===== config.mk =====
export PLATFORM = asap7
export DESIGN_NAME = mcp3008_responder
export DESIGN_NICKNAME = d
export VERILOG_FILES = /design/src/rtl/mcp3008_pkg.sv /design/src/rtl/sync_edge.sv /design/src/rtl/mcp3008_responder.sv
export SDC_FILE = /design/constraint.sdc
export NUM_CORES = 1
export LEC_CHECK = 0
export CORE_ASPECT_RATIO = 0.9
export CORE_UTILIZATION = 45
export CORNER = TC
export CTS_CLUSTER_SIZE = 40
export DETAILED_ROUTE_END_ITERATION = 10
export DONT_BUFFER_PORTS = 1
export GPL_TIMING_DRIVEN = 0
export PLACE_DENSITY = 0.72
export SKIP_LAST_GASP = 1
export SLEW_MARGIN = 5
export SYNTH_ARGS = -nofsm -noshare
export SYNTH_HDL_FRONTEND = slang
export SYNTH_SLANG_ARGS = --single-unit
export TNS_END_PERCENT = 100

===== constraint.sdc =====
# times in ps, capacitances in fF
create_clock -name clk -period 700 [get_ports clk]
set_input_delay 70 -clock clk [delete_from_list [all_inputs] [get_ports clk]]
set_output_delay 70 -clock clk [all_outputs]
set_load 0.5 [all_outputs]

===== src/rtl/mcp3008_pkg.sv =====
// Shared types and constants for the MCP3008 responder.
//   state_t  : frame FSM states
//   CFG_BITS : config bits after the start bit (SGL/DIFF, D2, D1, D0)
//   CH_W     : channel select width
package mcp3008_pkg;

  localparam int unsigned CFG_BITS = 4;
  localparam int unsigned CH_W     = 3;

  typedef enum logic [2:0] {
    StIdle,
    StWaitStart,
    StConfig,
    StSample,
    StData,
    StTrail
  } state_t;

endpackage


===== src/rtl/sync_edge.sv =====
// Two-flop synchronizer followed by an edge register.
// Ports:
//   i_clk, i_reset : system clock, synchronous active-high reset
//   i_async        : asynchronous input
//   o_sync         : synchronized level
//   o_rise, o_fall : single-cycle pulses on synchronized edges
module sync_edge (
  input  logic i_clk,
  input  logic i_reset,
  input  logic i_async,
  output logic o_sync,
  output logic o_rise,
  output logic o_fall
);

  logic r_meta;
  logic r_sync;
  logic r_prev;

  // All flops reset low. For CS_n this means a select held low across reset
  // yields no rise, so the responder stays disarmed until CS_n goes high.
  always_ff @(posedge i_clk) begin
    if (i_reset) begin
      r_meta <= 1'b0;
      r_sync <= 1'b0;
      r_prev <= 1'b0;
    end else begin
      r_meta <= i_async;
      r_sync <= r_meta;
      r_prev <= r_sync;
    end
  end

  assign o_sync = r_sync;
  assign o_rise = r_sync & ~r_prev;
  assign o_fall = ~r_sync & r_prev;

endmodule


===== src/rtl/mcp3008_responder.sv =====
// SPI responder emulating an MCP3008 ADC.
// Ports:
//   clk, reset : system clock (>= 8x SCLK), synchronous active-high reset
//   SCLK, CS_n, DIN : SPI from initiator (asynchronous to clk)
//   ch_data    : emulated channel codes, sampled when the result is latched
//   DOUT, dout_oe : SPI data to initiator and its drive enable
//   ch_sel, sgl_diff : config fields of the last decoded frame
//   conv_done  : one-clk pulse when B0 has been driven
module mcp3008_responder
  import mcp3008_pkg::*;
#(
  parameter int unsigned N        = 10,
  parameter int unsigned CHANNELS = 8
) (
  input  logic                         clk,
  input  logic                         reset,
  input  logic                         SCLK,
  input  logic                         CS_n,
  input  logic                         DIN,
  input  logic [CHANNELS-1:0][N-1:0]   ch_data,
  output logic                         DOUT,
  output logic                         dout_oe,
  output logic [CH_W-1:0]              ch_sel,
  output logic                         sgl_diff,
  output logic                         conv_done
);

  localparam int unsigned MaxCh = 2 ** CH_W;
  localparam int unsigned CntW  = $clog2((N > CFG_BITS) ? N : CFG_BITS);

  logic w_sclk_sync, w_sclk_rise, w_sclk_fall;
  logic w_cs_sync, w_cs_rise, w_cs_fall;
  logic w_unused;

  sync_edge u_sclk_sync (
    .i_clk   (clk),
    .i_reset (reset),
    .i_async (SCLK),
    .o_sync  (w_sclk_sync),
    .o_rise  (w_sclk_rise),
    .o_fall  (w_sclk_fall)
  );

  sync_edge u_cs_sync (
    .i_clk   (clk),
    .i_reset (reset),
    .i_async (CS_n),
    .o_sync  (w_cs_sync),
    .o_rise  (w_cs_rise),
    .o_fall  (w_cs_fall)
  );

  assign w_unused = w_sclk_sync ^ w_cs_fall;

  // DIN shares the SCLK synchronizer depth, so it lines up with the rise pulse.
  logic r_din_meta, r_din_sync;

  state_t              r_state, w_state_nxt;
  logic [CntW-1:0]     r_cnt, w_cnt_nxt;
  logic [CFG_BITS-1:0] r_cfg, w_cfg_nxt;
  logic [N-1:0]        r_shift, w_shift_nxt;
  logic                r_dout, w_dout_nxt;
  logic                r_oe, w_oe_nxt;
  logic                r_done, w_done_nxt;
  logic [CH_W-1:0]     r_ch_sel, w_ch_sel_nxt;
  logic                r_sgl_diff, w_sgl_diff_nxt;
  // Set by a CS_n rise; a frame may only start from IDLE once armed, so a
  // frame interrupted by reset is never resumed.
  logic                r_armed, w_armed_nxt;

  // Channel table padded to the full select range; absent channels read 0.
  logic [N-1:0] w_ch [MaxCh];
  for (genvar g = 0; g < MaxCh; g++) begin : g_ch
    if (g < CHANNELS) begin : g_live
      assign w_ch[g] = ch_data[g];
    end else begin : g_absent
      assign w_ch[g] = '0;
    end
  end

  logic [N-1:0] w_pos, w_neg, w_result;
  logic [N:0]   w_diff;

  assign w_pos  = w_ch[r_ch_sel];
  assign w_neg  = w_ch[r_ch_sel ^ CH_W'(1)];
  assign w_diff = {1'b0, w_pos} - {1'b0, w_neg};

  always_comb begin
    if (r_sgl_diff) begin
      w_result = w_pos;
    end else if (w_diff[N]) begin
      w_result = '0;  // IN- above IN+ clamps to zero
    end else begin
      w_result = w_diff[N-1:0];
    end
  end

  always_ff @(posedge clk) begin
    if (reset) begin
      r_din_meta <= 1'b0;
      r_din_sync <= 1'b0;
      r_state    <= StIdle;
      r_cnt      <= '0;
      r_cfg      <= '0;
      r_shift    <= '0;
      r_dout     <= 1'b0;
      r_oe       <= 1'b0;
      r_done     <= 1'b0;
      r_ch_sel   <= '0;
      r_sgl_diff <= 1'b0;
      r_armed    <= 1'b0;
    end else begin
      r_din_meta <= DIN;
      r_din_sync <= r_din_meta;
      r_state    <= w_state_nxt;
      r_cnt      <= w_cnt_nxt;
      r_cfg      <= w_cfg_nxt;
      r_shift    <= w_shift_nxt;
      r_dout     <= w_dout_nxt;
      r_oe       <= w_oe_nxt;
      r_done     <= w_done_nxt;
      r_ch_sel   <= w_ch_sel_nxt;
      r_sgl_diff <= w_sgl_diff_nxt;
      r_armed    <= w_armed_nxt;
    end
  end

  always_comb begin
    w_state_nxt    = r_state;
    w_cnt_nxt      = r_cnt;
    w_cfg_nxt      = r_cfg;
    w_shift_nxt    = r_shift;
    w_dout_nxt     = r_dout;
    w_oe_nxt       = r_oe;
    w_done_nxt     = 1'b0;
    w_ch_sel_nxt   = r_ch_sel;
    w_sgl_diff_nxt = r_sgl_diff;
    w_armed_nxt    = r_armed | w_cs_rise;

    if (w_cs_rise) begin
      // Deselect overrides any SCLK edge seen in the same cycle.
      w_state_nxt = StIdle;
      w_cnt_nxt   = '0;
      w_dout_nxt  = 1'b0;
      w_oe_nxt    = 1'b0;
    end else begin
      unique case (r_state)
        StIdle: begin
          w_dout_nxt = 1'b0;
          w_oe_nxt   = 1'b0;
          if (r_armed && !w_cs_sync) begin
            w_state_nxt = StWaitStart;
            w_armed_nxt = 1'b0;
            w_cnt_nxt   = '0;
          end
        end
        StWaitStart: begin
          if (w_sclk_rise && r_din_sync) begin
            w_state_nxt = StConfig;
            w_cnt_nxt   = '0;
          end
        end
        StConfig: begin
          if (w_sclk_rise) begin
            w_cfg_nxt = {r_cfg[CFG_BITS-2:0], r_din_sync};
            if (r_cnt == CntW'(CFG_BITS - 1)) begin
              w_sgl_diff_nxt = w_cfg_nxt[CFG_BITS-1];
              w_ch_sel_nxt   = w_cfg_nxt[CH_W-1:0];
              w_state_nxt    = StSample;
              w_cnt_nxt      = '0;
            end else begin
              w_cnt_nxt = r_cnt + CntW'(1);
            end
          end
        end
        StSample: begin
          if (w_sclk_fall) begin
            w_shift_nxt = w_result;
            w_oe_nxt    = 1'b1;
            w_dout_nxt  = 1'b0;  // null bit
            w_state_nxt = StData;
            w_cnt_nxt   = '0;
          end
        end
        StData: begin
          if (w_sclk_fall) begin
            w_dout_nxt  = r_shift[N-1];
            w_shift_nxt = {r_shift[N-2:0], 1'b0};
            if (r_cnt == CntW'(N - 1)) begin
              w_done_nxt  = 1'b1;
              w_state_nxt = StTrail;
            end else begin
              w_cnt_nxt = r_cnt + CntW'(1);
            end
          end
        end
        StTrail: begin
          if (w_sclk_fall) begin
            w_dout_nxt = 1'b0;
          end
        end
        default: begin
          w_state_nxt = StIdle;
        end
      endcase
    end
  end

  assign DOUT      = r_dout;
  assign dout_oe   = r_oe;
  assign ch_sel    = r_ch_sel;
  assign sgl_diff  = r_sgl_diff;
  assign conv_done = r_done;

endmodule


===== asap7_excerpts/config.mk =====
# Excerpt of asap7/config.mk
# A value set with ?= is a default, which the design's own settings replace.
export DONT_USE_CELLS          = *x1p*_ASAP7* *xp*_ASAP7*
export DONT_USE_CELLS          += SDF* ICG*
export IO_PLACER_H             ?= M4
export IO_PLACER_V             ?= M5
export MIN_ROUTING_LAYER       ?= M2
export MIN_CLK_ROUTING_LAYER   ?= M4
export MAX_ROUTING_LAYER       ?= M7

===== asap7_excerpts/tech.lef =====
# Excerpt of asap7/lef/asap7_tech_1x_201209.lef
LAYER M1
  TYPE ROUTING ;
  DIRECTION VERTICAL ;
  PITCH 0.036 ;
  WIDTH 0.018 ;
END M1
LAYER M2
  TYPE ROUTING ;
  DIRECTION HORIZONTAL ;
  WIDTH 0.018 ;
  PITCH 0.045 0.036 ;
END M2
LAYER M3
  TYPE ROUTING ;
  DIRECTION VERTICAL ;
  PITCH 0.036 ;
  WIDTH 0.018 ;
END M3
LAYER M4
  TYPE ROUTING ;
  DIRECTION HORIZONTAL ;
  PITCH 0.048 ;
  WIDTH 0.024 ;
END M4
LAYER M5
  TYPE ROUTING ;
  DIRECTION VERTICAL ;
  PITCH 0.048 ;
  WIDTH 0.024 ;
END M5
LAYER M6
  TYPE ROUTING ;
  DIRECTION HORIZONTAL ;
  PITCH 0.064 ;
  WIDTH 0.032 ;
END M6
LAYER M7
  TYPE ROUTING ;
  DIRECTION VERTICAL ;
  PITCH 0.064 ;
  WIDTH 0.032 ;
  TYPE ROUTING ;
  DIRECTION VERTICAL ;
END M7
# Excerpt of asap7/lef/asap7sc7p5t_28_R_1x_220121a.lef
SITE asap7sc7p5t
  CLASS CORE ;
  SIZE 0.054 BY 0.270 ;
END asap7sc7p5t

===== asap7_excerpts/setRC.tcl =====
# Excerpt of asap7/setRC.tcl
# Resistance in kohm and capacitance in fF, per um of wire. Final timing uses extracted values instead.
set_layer_rc -layer M2 -resistance 4.62311E-02 -capacitance 1.84542E-01
set_layer_rc -layer M3 -resistance 3.63251E-02 -capacitance 1.53955E-01
set_layer_rc -layer M4 -resistance 2.03083E-02 -capacitance 1.89434E-01
set_layer_rc -layer M5 -resistance 1.93005E-02 -capacitance 1.71593E-01
set_layer_rc -layer M6 -resistance 1.18619E-02 -capacitance 1.76146E-01
set_layer_rc -layer M7 -resistance 1.25311E-02 -capacitance 1.47030E-01
set_wire_rc -signal -resistance 3.23151E-02 -capacitance 1.73323E-01
set_wire_rc -clock -resistance 5.13971E-02 -capacitance 1.44549E-01

===== asap7_excerpts/cells.lib =====
/* Parts of the Liberty data used for synthesis and timing (excerpt, values as in the source).
   Cells: for some kinds of gate, the type with the most instances after synthesis (run 1). Some
   cells of the worst setup path after synthesis (run 1) are included. Delay tables are given for
   some arcs of that path, cut to the rows and columns near its slews and loads. Where several
   tables fit an arc's edges, the slowest sets its delay; tables that set no delay on this path are
   left out. All files have the units and conditions of the first. Everything else is left out. */
/* asap7/lib/NLDM/asap7sc7p5t_AO_RVT_TT_nldm_211120.lib.gz */
library (asap7sc7p5t_AO_RVT_TT_nldm_211120) {
  delay_model : table_lookup;
  capacitive_load_unit (1,ff);
  leakage_power_unit : "1pW";
  time_unit : "1ps";
  voltage_unit : "1V";
  nom_temperature : 25;
  nom_voltage : 0.7;
  operating_conditions (PVT_0P7V_25C) {
    process : 1;
    temperature : 25;
    voltage : 0.7;
  }
  lu_table_template (delay_template_7x7_x1) {
    variable_1 : input_net_transition;
    variable_2 : total_output_net_capacitance;
  }
  cell (AO221x1_ASAP7_75t_R) {
    area : 0.1458;
    pin (Y) {
      direction : output;
      function : "(A1 * A2) + (B1 * B2) + (C)";
      timing () {
        related_pin : "A1";
        timing_sense : positive_unate;
        timing_type : combinational;
        when : "(A2 * !B1 * !B2 * !C)";
        cell_rise (delay_template_7x7_x1) {
          index_1 ("5, 10, 20");
          index_2 ("0.72, 1.44, 2.88");
          values ( \
            "26.1807, 29.8535, 36.3101", \
            "27.6367, 31.3152, 37.7607", \
            "30.8449, 34.5372, 40.9651" \
          );
        }
      }
    }
    pin (A1) {
      direction : input;
      capacitance : 0.47191;
    }
    pin (A2) {
      direction : input;
      capacitance : 0.437606;
    }
    pin (B1) {
      direction : input;
      capacitance : 0.517836;
    }
    pin (B2) {
      direction : input;
      capacitance : 0.484954;
    }
    pin (C) {
      direction : input;
      capacitance : 0.481658;
    }
  }
}
/* asap7/lib/NLDM/asap7sc7p5t_INVBUF_RVT_TT_nldm_220122.lib.gz */
library (asap7sc7p5t_INVBUF_RVT_TT_nldm_211120) {
  lu_table_template (delay_template_7x7_x1) {
    variable_1 : input_net_transition;
    variable_2 : total_output_net_capacitance;
  }
  cell (BUFx3_ASAP7_75t_R) {
    area : 0.08748;
    pin (Y) {
      direction : output;
      function : "A";
      timing () {
        related_pin : "A";
        timing_sense : positive_unate;
        timing_type : combinational;
        cell_fall (delay_template_7x7_x1) {
          index_1 ("10, 20, 40");
          index_2 ("2.88, 5.76, 11.52");
          values ( \
            "20.5664, 24.3236, 30.9962", \
            "24.2364, 27.9728, 34.4761", \
            "30.5576, 34.4179, 41.1153" \
          );
        }
      }
    }
    pin (A) {
      direction : input;
      capacitance : 0.62959;
    }
  }
  cell (INVx1_ASAP7_75t_R) {
    area : 0.04374;
    leakage_power () {
      value : 51.1588;
    }
    pin (Y) {
      direction : output;
      function : "!A";
    }
    pin (A) {
      direction : input;
      capacitance : 0.619928;
    }
  }
}
/* asap7/lib/NLDM/asap7sc7p5t_OA_RVT_TT_nldm_211120.lib.gz */
library (asap7sc7p5t_OA_RVT_TT_nldm_211120) {
  lu_table_template (delay_template_7x7_x1) {
    variable_1 : input_net_transition;
    variable_2 : total_output_net_capacitance;
  }
  cell (OA211x2_ASAP7_75t_R) {
    area : 0.11664;
    leakage_power () {
      value : 158.446;
    }
    pin (Y) {
      direction : output;
      function : "(A1 * B * C) + (A2 * B * C)";
      timing () {
        related_pin : "C";
        timing_sense : positive_unate;
        timing_type : combinational;
        when : "(A1 * A2 * B)";
        cell_fall (delay_template_7x7_x1) {
          index_1 ("10, 20");
          index_2 ("1.44, 2.88");
          values ( \
            "38.6479, 42.7264", \
            "42.104, 46.1781" \
          );
        }
      }
    }
    pin (A1) {
      direction : input;
      capacitance : 0.488092;
    }
    pin (A2) {
      direction : input;
      capacitance : 0.516908;
    }
    pin (B) {
      direction : input;
      capacitance : 0.393812;
    }
    pin (C) {
      direction : input;
      capacitance : 0.404454;
    }
  }
}
/* asap7/lib/NLDM/asap7sc7p5t_SIMPLE_RVT_TT_nldm_211120.lib.gz */
library (asap7sc7p5t_SIMPLE_RVT_TT_nldm_211120) {
  lu_table_template (delay_template_7x7_x1) {
    variable_1 : input_net_transition;
    variable_2 : total_output_net_capacitance;
  }
  cell (AND3x2_ASAP7_75t_R) {
    area : 0.10206;
    pin (Y) {
      direction : output;
      function : "(A * B * C)";
      timing () {
        related_pin : "B";
        timing_sense : positive_unate;
        timing_type : combinational;
        cell_rise (delay_template_7x7_x1) {
          index_1 ("5, 10, 20");
          index_2 ("1.44, 2.88, 5.76");
          values ( \
            "27.904, 32.1262, 39.1463", \
            "29.0595, 33.2905, 40.3121", \
            "31.3807, 35.5937, 42.6091" \
          );
        }
      }
    }
    pin (A) {
      direction : input;
      capacitance : 0.590458;
    }
    pin (B) {
      direction : input;
      capacitance : 0.550805;
    }
    pin (C) {
      direction : input;
      capacitance : 0.584114;
    }
  }
  cell (FAx1_ASAP7_75t_R) {
    area : 0.20412;
    pin (CON) {
      direction : output;
      function : "(!A * !B) + (!A * !CI) + (!B * !CI)";
      timing () {
        related_pin : "CI";
        timing_sense : negative_unate;
        timing_type : combinational;
        when : "(!A * B)";
        cell_rise (delay_template_7x7_x1) {
          index_1 ("5, 10, 20");
          index_2 ("1.44, 2.88");
          values ( \
            "24.3588, 35.7799", \
            "25.8776, 37.3081", \
            "28.9828, 40.3977" \
          );
        }
      }
    }
    pin (SN) {
      direction : output;
      function : "(A * B * !CI) + (A * !B * CI) + (!A * B * CI) + (!A * !B * !CI)";
    }
    pin (A) {
      direction : input;
      capacitance : 1.82696;
    }
    pin (B) {
      direction : input;
      capacitance : 1.99671;
    }
    pin (CI) {
      direction : input;
      capacitance : 1.49446;
    }
  }
  cell (NAND2x1_ASAP7_75t_R) {
    area : 0.08748;
    leakage_power () {
      value : 91.2355;
    }
    pin (Y) {
      direction : output;
      function : "(!A) + (!B)";
    }
    pin (A) {
      direction : input;
      capacitance : 0.990183;
    }
    pin (B) {
      direction : input;
      capacitance : 0.990331;
    }
  }
  cell (OR4x1_ASAP7_75t_R) {
    area : 0.10206;
    pin (Y) {
      direction : output;
      function : "(A) + (B) + (C) + (D)";
      timing () {
        related_pin : "A";
        timing_sense : positive_unate;
        timing_type : combinational;
        cell_fall (delay_template_7x7_x1) {
          index_1 ("5, 10, 20, 40");
          index_2 ("1.44, 2.88");
          values ( \
            "35.8419, 42.4204", \
            "36.6141, 43.2247", \
            "38.9533, 45.5377", \
            "44.657, 51.1899" \
          );
        }
      }
    }
    pin (A) {
      direction : input;
      capacitance : 0.596175;
    }
    pin (B) {
      direction : input;
      capacitance : 0.551855;
    }
    pin (C) {
      direction : input;
      capacitance : 0.547777;
    }
    pin (D) {
      direction : input;
      capacitance : 0.567232;
    }
  }
}

# Cells and area after synthesis (run 1), for the excerpt's cell types
# cell_type n area_um2
set synth_cell_usage {}
lappend synth_cell_usage {NAND2x1 75 6.561}
lappend synth_cell_usage {INVx1 58 2.537}
lappend synth_cell_usage {OA211x2 54 6.299}
lappend synth_cell_usage {AO221x1 9 1.312}
lappend synth_cell_usage {OR4x1 8 0.816}
lappend synth_cell_usage {BUFx3 7 0.612}
lappend synth_cell_usage {AND3x2 3 0.306}
lappend synth_cell_usage {FAx1 1 0.204}
lappend synth_cell_usage {{types not in the excerpt (33)} 324 41.130}
lappend synth_cell_usage {total 539 59.778}

# Cell delays on the worst setup path before layout (run 1)
# Ideal clock, no wire load.
dict set report synth_launch {
  path_kind {reg2reg}
  launch_clock_arrival_ps 0.0
}
# cell_type pins edges in_slew_ps load_fF cell_delay_ps out_arrival_ps
set synth_path_arcs {}
lappend synth_path_arcs {DFFHQNx1 CLK->QN rise->fall 0.0 2.61 55.7 55.7}
lappend synth_path_arcs {BUFx3 A->Y fall->fall 33.1 6.07 32.6 88.2}
lappend synth_path_arcs {AND2x2 B->Y fall->fall 18.7 1.79 24.6 112.9}
lappend synth_path_arcs {BUFx3 A->Y fall->fall 11.2 6.01 25.0 137.9}
lappend synth_path_arcs {OA211x2 C->Y fall->fall 18.0 0.59 39.0 176.9}
lappend synth_path_arcs {OR4x1 A->Y fall->fall 12.7 2.66 42.8 219.7}
lappend synth_path_arcs {AND2x2 A->Y fall->fall 27.3 2.48 30.1 249.9}
lappend synth_path_arcs {FAx1 CI->CON fall->rise 14.1 1.59 28.3 278.2}
lappend synth_path_arcs {INVx1 A->Y rise->fall 51.9 0.60 13.6 291.8}
lappend synth_path_arcs {MAJx2 A->Y fall->fall 15.3 0.58 26.9 318.7}
lappend synth_path_arcs {OA21x2 A2->Y fall->fall 9.4 2.03 26.4 345.0}
lappend synth_path_arcs {OA21x2 A1->Y fall->fall 13.3 2.61 28.8 373.8}
lappend synth_path_arcs {AOI21x1 A1->Y fall->rise 15.3 2.11 18.0 391.8}
lappend synth_path_arcs {AND2x4 B->Y rise->rise 26.4 5.00 27.6 419.4}
lappend synth_path_arcs {AO221x1 A1->Y rise->rise 16.7 0.55 28.9 448.3}
lappend synth_path_arcs {AND3x2 B->Y rise->rise 12.2 0.56 27.0 475.3}
dict set report synth_capture {
  t_arrival_ps 475.3
  required_ps 679.8
  slack_ps 204.6
}

==> impl_metrics.yaml, run 1 <==
setup_path:
  worstReg2RegStart: "ch_sel[1]"
  crit_start: "ch_sel[1]"
  worstPathArrival_ps: 573
  worstRegToRegCells: 15
  endpoint_kind: "flip-flop"
  critical_path_class: "flip-flop to flip-flop"
  critPathLaunchType: "flip-flop"
  cp_max_fo: 10
  crit_end: "r_shift[6]"
  cp.required_ps: 745
  r2r_slack_ps: 172
  r2r-end: "r_shift[6]"
synthesis:
  ys_seq_area_share_pct: 17.6
  synth_top_area_share_pct: 17.6
  synthArstFlopShare_pct: 0
  synth_area_per_cell_sq_um: 0.111
  synthTopCellsByCount: "75 x NAND2x1, 58 x INVx1, 54 x OA211x2, 49 x AO21x1, 36 x DFFHQNx1"
  synthesis.area_sq_um: 59.8
  yosys.cell_count.top_type: "NAND2x1"
  synth_top_area_cell: "DFFHQNx1"
  synth_ff_type: "DFFHQNx1"
  syn_inst: 539
  synth_area_leaders: "DFFHQNx1 18%, NAND2x1 11%, OA211x2 11%, AO21x1 7.2%, AND2x2 5.0%"
  ys_seq_elements: 36
  yosys_warnings: 1
  synth_cell_types: 41
  syn-num-nets: 625
placement:
  post-dp-hpwl_microns: 1100
  dpl_cell_area_sq_um: 62.1
  io_buffer_count: 0
  place_congestion: 0.585
  dp_cells: 619
power:
  p_leak_nw: 57.7
  p_seq_share_pct: 42.8
  vdd_drop_max_mv: 1.15
  p_int_w: 0.000103
  switching_power_w: 0.0000429
  clkPwrFrac_pct: 26.7
  p_comb_share_pct: 30.5
  powerDensity_nw_per_um2: 2320
  swShare_pct: 29.4
  power_w: 0.000146
timing:
  setup_viol: 0
  relSlewSlack_pct: 74.7
  finalClockSkew_ps: 3.39
  fin_crit_ps: 528
  grt_setup_unrepaired: "no"
  tightest_slew_ps: 81.1
  maxSlewViolCount: 0
  tns_ps: 0
  hold_viol_final: 0
  fmaxAchievable_mhz: 1890
  finalCritPeriodShare_pct: 75.5
cts:
  holdBufCountCts: 0
  clock-sinks: 36
  max-clock-path-buffers: 2
  post_cts_resize_count: 0
  clk_pin_slew_worst_paths_ps: 23
  clk_latency_ps: 56
  cts_max_level: 2
  cts_tree: "built"
  root_buffer: "BUFx4"
  cts_buffers: 5
  postCtsSetupRepairBufs: 0
route:
  antenna_left: 0
  via_count: 4948
  wl_per_cell_microns: 2.13
  wirelength_microns: 1340
  drc: 0
  avgViaCountPerCell: 7.89
  first_pass_iters: 4
  drtIter0Drc: 126
status:
  status: "complete, no violations"
global_route:
  track_usage_pct: 8.84
  grt_pass1_vias: 4629
  grt_pass1_wl_microns: 2120
  grt_overflow_total: 0
  grt_max_degree: 12
layout:
  fin_nets: 632
  regArea_sq_um: 10.5
  diodes: 0
  fin_cells: 627
  multi_input_area_sq_um: 43.2
  drive_gt1_share_pct: 36.4
  filler_cell_count: 694
  synthToLayoutAreaGrowth_pct: 5.27
  fin_util_pct: 48.2
  fin_area_sq_um: 62.9
worst_hold_path:
  hold_path.class: "input port to flip-flop"
  min_path_cells: 1
floorplan:
  die_w_microns: 14.1
  io_pins: 92
  initial_core_util_pct: 45.8
  std_cell_rows: 40
  die_y_microns: 12.9
  die_area_sq_um: 183
  core-area_sq_um: 131
run:
  max_cap_viol_count: 0
==> registers in the layout (all words and copies together), names as in the netlist, 3 cells and up <==
name	count
ch_sel	3
r_cfg	3
r_cnt	4
r_shift	10
r_state	3
==> kinds of logic after synthesis <==
group	share of synthesized area (%)
DFF	17.6
xor gates and xnor gates	3.76
and+or+nand+nor	29.3
AOI/OAI and AO/OA	38.0
buffers and inverters	10.1
adders and majority gates	1.22
==> how the worst min path moves through the flow <==
stage | from | slack (ps) | to
5_1_grt | SCLK | 12 | u_sclk_sync.r_meta
2_1_floorplan | r_din_meta | 49 | r_din_sync
6_report | CS_n | 14 | u_cs_sync.r_meta
4_1_cts | SCLK | 14 | u_sclk_sync.r_meta
3_5_place_dp | u_sclk_sync.r_meta | 49 | u_sclk_sync.o_sync
3_3_place_gp | u_sclk_sync.r_meta | 50 | u_sclk_sync.o_sync
==> power by group through the flow <==
stage | sequential (W) | combinational (W) | clock (W)
final | 0.0000623 | 0.0000445 | 0.0000390
after global routing | 0.0000624 | 0.0000466 | 0.0000414
after CTS | 0.0000624 | 0.0000443 | 0.0000394
after detailed placement | 0.0000649 | 0.0000442 | 0
after global placement | 0.0000649 | 0.0000436 | 0
after floorplan | 0.0000648 | 0.0000405 | 0
==> cell usage in the layout, fill, tap and decap left out, drive strengths merged, types with 5 or more instances in the layout <==
cell    count
BUF        42
NOR2       24
AND2       35
AOI21      13
INV        61
XNOR2      10
DFFHQN     36
OR3        14
OA211      54
AND3       22
AOI221      5
OAI21      16
OR2        10
OR4         8
AOI211      8
NAND2      75
OA21       24
AO221       9
AO21       49
==> cell type report <==
type	instances	area share, %
clock buffers	7	1.18
multi-input cells	408	68.7
inverters	60	4.22
well taps	80	3.71
flip-flops and latches	36	16.7
plain buffers	35	5.42
clock inverters	1	0.116
==> worst max-delay path: stages, from the launching register on <==
cell      delay [ps]
DFFHQNx1          65
BUFx3             36
AND2x2            28
BUFx3             28
OA211x2           41
OR4x1             45
AND2x2            32
FAx1              29
INVx1             14
MAJx2             27
OA21x2            27
OA21x2            30
AOI21x1           20
AND2x4            29
AO221x1           32
AND3x2            28
==> metal layers <==
metal	wire [microns]	part of all wire, %	track usage (%)	vias to the layer above
M1	-	-	-	1914
M2	496	37	19.9	2621
M3	621	46	17.3	338
M4	146	11	3.35	75
M5	74	5.5	2.65	0
M6	0	0	0	0
M7	0	0	0	-
==> metrics by stage <==
stage	setup WS (ps)	hold slack, ps
finish	172	14.0
global route	156	11.9
detailed placement	169	49.3
CTS	171	14.2
global placement	173	49.5
floorplan	205	48.9
Note: power is estimated with default switching activity, not from simulation.
==> inputs of run 2 (changes only) <==
PLACE_DENSITY = 0.74   (was 0.72)
clock period = 460 ps   (was 700 ps; I/O delays follow)
==> run 2 against run 1 <==
Net effect: the run now ends with setup timing unresolved; die area unchanged; wire length up 5.7%; critical endpoint unchanged; count of clock-buffer cells in the layout unchanged; clock power up 53%; total power up 57%; worst hold slack worse by 4.2 ps; worst setup slack worse by 200 ps; cell area up 8.3%; fmax up 9.1%.
==> impl_metrics.yaml, run 2 (synthesis results as in run 1) <==
status:
  status: "complete, but fails checks"
  violations: "setup timing"
route:
  wirelength_m2_microns: 505
  wirelength_microns: 1410
  first_pass_iters: 4
  antenna_left: 0
  avgViaCountPerCell: 7.72
  drtIter0Drc: 129
  wl_m3_microns: 656
  wl_per_cell_microns: 2.12
  via_count: 5148
  m4WireLength_microns: 176
  drc: 0
setup_path:
  crit_family: "simple AND/OR/NAND/NOR gates"
  cp_max_fo: 6
  crit_top_cell: "OA211x2"
  path_buf_inv: 4
  crit_slowest_cell: "DFFHQNx1"
  worstReg2RegStart: "ch_sel[0]"
  worstPathArrival_ps: 527
  cpPeakStageDelay_ps: 55
  endpoint_kind: "flip-flop"
  r2r-end: "r_shift[6]"
  cp.required_ps: 503
  worstRegToRegCells: 14
  crit_start: "ch_sel[0]"
  cp_cell_sequence: "BUFx12 > BUFx12f > BUFx3 > OA211x2 > OR3x1 > OA211x2 > BUFx6f > OR2x2 > OR4x1 > OA21x2 > AOI21x1 > AND2x4 > AO221x1 > AND3x2"
  critPathLaunchType: "flip-flop"
  r2r_slack_ps: -24
  critical_path_class: "flip-flop to flip-flop"
run:
  max_cap_viol_count: 0
placement:
  post-dp-hpwl_microns: 1110
  dpl_cell_area_sq_um: 62.3
  place_congestion: 0.599
  io_buffer_count: 0
timing:
  setup_slack_ps: -24.2
  maxSlewViolCount: 0
  tightest_slew_ps: 75.9
  fmaxAchievable_mhz: 2070
  relSlewSlack_pct: 76.3
  setup_viol: 10
  hold_viol_final: 0
  finalCritPeriodShare_pct: 105
  grt_setup_unrepaired: "yes"
  tns_ps: -138
  finalClockSkew_ps: 2.78
  fin_hold_ws_ps: 9.80
  fin_crit_ps: 484
cts:
  max-clock-path-buffers: 2
  clock-sinks: 36
  clk_latency_ps: 54
  cts_max_level: 2
  root_buffer: "BUFx4"
  cts_buffers: 5
  clk_pin_slew_worst_paths_ps: 21
  cts_tree: "built"
floorplan:
  die_y_microns: 12.9
  std_cell_rows: 40
  core-area_sq_um: 131
  die_area_sq_um: 183
  initial_core_util_pct: 45.8
  io_pins: 92
  die_w_microns: 14.1
worst_hold_path:
  hold-path-endpoint: "u_cs_sync.r_meta"
  hold_start: "CS_n"
  min_path_cells: 2
  hold_path.class: "input port to flip-flop"
layout:
  reg_top3: "r_shift: 10 flops, r_cnt: 4 flops"
  synthToLayoutAreaGrowth_pct: 14.0
  drive_gt1_share_pct: 41.4
  mostFrequentLayoutCells: "75 x NAND2x1, 57 x INVx1, 54 x OA211x2, 48 x AO21x1, 39 x BUFx3"
  mostFrequentLayoutCell: "NAND2x1"
  filler_cell_count: 643
  diodes: 0
  largest_register: "r_shift"
  multi_input_area_sq_um: 43.5
  regArea_sq_um: 10.5
  fin_nets: 673
  fin_area_sq_um: 68.2
  largest_reg_flops: 10
power:
  vdd_drop_max_mv: 2.32
  powerDensity_nw_per_um2: 3350
  p_leak_nw: 69.9
  power_w: 0.000228
global_route:
  track_usage_pct: 9.19
  grt_overflow_total: 0
  grt_pass1_vias: 4740
  grt_max_degree: 11
  grt_pass1_wl_microns: 2180
run 2: cell types whose count changed in the layout (fill, tap and decap cells not counted), moves of 2 or more:
cell,previous run,this run
BUFx3,7,39
AND2x4,1,3
BUFx6f,4,9
BUFx12f,2,7
AND2x2,34,32
BUFx4f,4,2
run 2: cell type report:
| class | count | area share, % |
|---|---|---|
| clock buffers | 7 | 1.15 |
| repair buffers | 42 | 5.58 |
| well taps | 80 | 3.42 |
| multi-input cells | 408 | 63.9 |
| inverters | 60 | 3.93 |
| flip-flops and latches | 36 | 15.4 |
| plain buffers | 34 | 6.65 |
run 2: per-stage QoR:
stage | setup slack, ps | std cells | util (%)
2_1_floorplan | -30.8 | 539 | -
3_3_place_gp | -62.8 | 619 | 47.7
3_5_place_dp | -67.4 | 619 | 47.7
4_1_cts | -21.5 | 656 | 51.5
5_1_grt | -33.3 | 667 | 52.2
6_report | -24.2 | 667 | 52.2
run 2: worst max path at each step:
stage | end | cells after the start
2_1_floorplan | r_shift[6] | 15
3_3_place_gp | r_shift[6] | 14
5_1_grt | r_shift[6] | 14
4_1_cts | r_shift[6] | 15
3_5_place_dp | r_shift[6] | 14
6_report | r_shift[6] | 14
run 2: power by group:
group,leakage (nW),internal (W),switching (W)
registers,7.92,0.0000940,0.00000105
logic,61.0,0.0000384,0.0000353
clock network,0.972,0.0000309,0.0000288
total,69.9,0.000163,0.0000651
run 2: repair_timing:
action / in CTS / in global routing
gates resized for setup: 26 / 0
hold endpoints to repair: 3 / 0
pin swaps: 10 / 10
endpoints found under the setup margin: 10 / 10
setup buffers: 28 / 11
hold buffers: 3 / 0
run 2: per-layer routing:
layer	global-route usage, %	vias up	share of wire, %
M1	-	1994	-
M2	20.3	2716	36
M3	18.3	375	46
M4	3.42	63	12
M5	2.99	0	5.4
M6	0	0	0
M7	0	-	0
==> inputs of run 3 (changes only) <==
PLACE_DENSITY = 0.72   (was 0.74)
clock period = 480 ps   (was 460 ps; I/O delays follow)
==> run 3 against run 2 <==
Net effect: the run still ends with setup timing unresolved; non-clock buffer count fell by 20; cell area fell by 2.5%; register-to-register slack improved by 20 ps; critical path type unchanged; critical endpoint unchanged.
==> impl_metrics.yaml, run 3 (synthesis results as in run 1) <==
layout:
  filler_cell_count: 659
  mostFrequentLayoutCell: "NAND2x1"
  fin_nets: 653
  fin_util_pct: 50.9
  mostFrequentLayoutCells: "75 x NAND2x1, 57 x INVx1, 54 x OA211x2, 48 x AO21x1, 36 x DFFHQNx1"
  synthToLayoutAreaGrowth_pct: 11.2
  reg_top3: "r_shift: 10 flops, r_cnt: 4 flops"
  largest_reg_flops: 10
  largest_register: "r_shift"
  drive_gt1_share_pct: 39.3
  fin_area_sq_um: 66.5
  diodes: 0
power:
  powerDensity_nw_per_um2: 3530
  power_w: 0.000234
  p_int_w: 0.000170
  vdd_drop_max_mv: 2.63
  p_comb_share_pct: 28.9
  swShare_pct: 27.4
  p_seq_share_pct: 38.8
  p_leak_nw: 66.5
  clkPwrFrac_pct: 32.3
  switching_power_w: 0.0000642
status:
  status: "complete, but fails checks"
  violations: "setup timing"
route:
  via_count: 5024
  avgViaCountPerCell: 7.75
  drtIter0Drc: 147
  wirelength_microns: 1360
  first_pass_iters: 4
  antenna_left: 0
  wl_per_cell_microns: 2.10
  drc: 0
floorplan:
  initial_core_util_pct: 45.8
  die_area_sq_um: 183
  die_y_microns: 12.9
  std_cell_rows: 40
  io_pins: 92
  die_w_microns: 14.1
  core-area_sq_um: 131
cts:
  cts_max_level: 2
  clock-sinks: 36
  root_buffer: "BUFx4"
  max-clock-path-buffers: 2
  cts_buffers: 5
  clk_pin_slew_worst_paths_ps: 23
  cts_tree: "built"
  clk_latency_ps: 56
worst_hold_path:
  hold_start: "CS_n"
  hold-path-endpoint: "u_cs_sync.r_meta"
  hold_path.class: "input port to flip-flop"
  min_path_cells: 2
placement:
  post-dp-hpwl_microns: 1090
  io_buffer_count: 0
  dp_slack_ps: -46.5
  dpl_cell_area_sq_um: 62.3
  place_congestion: 0.609
timing:
  hold_viol_final: 0
  relSlewSlack_pct: 75.5
  setup_slack_ps: -4.71
  fmaxAchievable_mhz: 2060
  tns_ps: -5.60
  maxSlewViolCount: 0
  grt_setup_unrepaired: "yes"
  setup_viol: 2
  finalClockSkew_ps: 3.06
  finalCritPeriodShare_pct: 101
  fin_crit_ps: 485
  tightest_slew_ps: 78.3
global_route:
  grt_max_degree: 12
  top_usage_layer: "M2"
  track_usage_pct: 8.95
  m2_usage_pct: 20.2
  grt_util_m4_pct: 3.70
  grt_pass1_wl_microns: 2140
  grt_overflow_total: 0
  grt_pass1_vias: 4724
  use_m3_pct: 17.1
setup_path:
  crit_slowest_cell: "DFFHQNx1"
  critical_path_class: "flip-flop to flip-flop"
  worstPathArrival_ps: 529
  worstReg2RegStart: "ch_sel[1]"
  r2r_slack_ps: -5
  r2r-end: "r_shift[6]"
  critPathLaunchType: "flip-flop"
  worstRegToRegCells: 15
  path_buf_inv: 3
  crit_start: "ch_sel[1]"
  cp.required_ps: 524
  cp_cell_sequence: "BUFx6f > AND2x4 > BUFx6f > OA211x2 > OR4x1 > AND2x2 > FAx1 > INVx1 > MAJx2 > OA21x2 > OA21x2 > AOI21x1 > AND2x4 > AO221x1 > AND3x2"
  cp_max_fo: 6
  endpoint_kind: "flip-flop"
  crit_family: "simple AND/OR/NAND/NOR gates"
  cpPeakStageDelay_ps: 68
run:
  max_cap_viol_count: 0
[run 3: cell types whose count changed in the layout (fill, tap and decap cells not counted)]
cell	change
BUFx6f	-2
BUFx10	-1
BUFx24	+1
BUFx3	-17
NAND3x2	-1
NAND3x1	+1
[run 3: per-stage QoR]
stage	hold WS (ps)	std cells
after floorplan	48.9	539
after global placement	49.1	619
after detailed placement	50.4	619
after CTS	9.81	642
after global routing	7.67	648
final	10.1	648
[run 3: layout make-up]
| cell class | count | area [sq um] | share of cell area, % |
|---|---|---|---|
| clock buffers | 8 | 1.14 | 1.71 |
| inverters | 60 | 2.68 | 4.03 |
| well taps | 80 | 2.33 | 3.51 |
| plain buffers | 34 | 4.51 | 6.77 |
| multi-input cells | 408 | 43.4 | 65.3 |
| repair buffers | 22 | 1.94 | 2.92 |
| flip-flops and latches | 36 | 10.5 | 15.8 |
[run 3: timing repair]
item	4_1_cts	5_1_grt
setup endpoints to repair	10	8
pin swaps	5	8
setup buffers	13	6
resized for setup	20	2
hold buffers	3	0
endpoints found under the hold margin	3	0
[run 3: worst max path at each step]
stage | to | slack (ps) | depth (start not counted)
final | r_shift[6] | -5 | 15
after global routing | r_shift[6] | -18 | 16
after CTS | r_shift[6] | 0.1 | 15
after global placement | r_shift[6] | -42 | 14
after detailed placement | r_shift[6] | -46 | 14
after floorplan | r_shift[6] | -11 | 15
[run 3: worst register-to-register path, stage by stage, from the launching register on]
cell and delay (ps):
DFFHQNx1 68, BUFx6f 30, AND2x4 22, BUFx6f 17, OA211x2 35, OR4x1 43, AND2x2 28, FAx1 29
INVx1 14, MAJx2 27, OA21x2 27, OA21x2 30, AOI21x1 19, AND2x4 26, AO221x1 31, AND3x2 28
[run 3: power groups by stage]
| stage | clock network [W] | registers, W | logic, W |
|---|---|---|---|
| global route | 0.0000791 | 0.0000909 | 0.0000709 |
| finish | 0.0000757 | 0.0000909 | 0.0000678 |
| floorplan | 0 | 0.0000945 | 0.0000592 |
| global placement | 0 | 0.0000946 | 0.0000638 |
| CTS | 0.0000759 | 0.0000909 | 0.0000666 |
| detailed placement | 0 | 0.0000947 | 0.0000646 |
[run 3: per-layer routing]
| layer | wire length (microns) | vias up | part of all wire [%] |
|---|---|---|---|
| M1 | - | 1956 | - |
| M2 | 505 | 2613 | 37 |
| M3 | 603 | 389 | 44 |
| M4 | 178 | 66 | 13 |
| M5 | 75 | 0 | 5.5 |
| M6 | 0 | 0 | 0 |
| M7 | 0 | - | 0 |
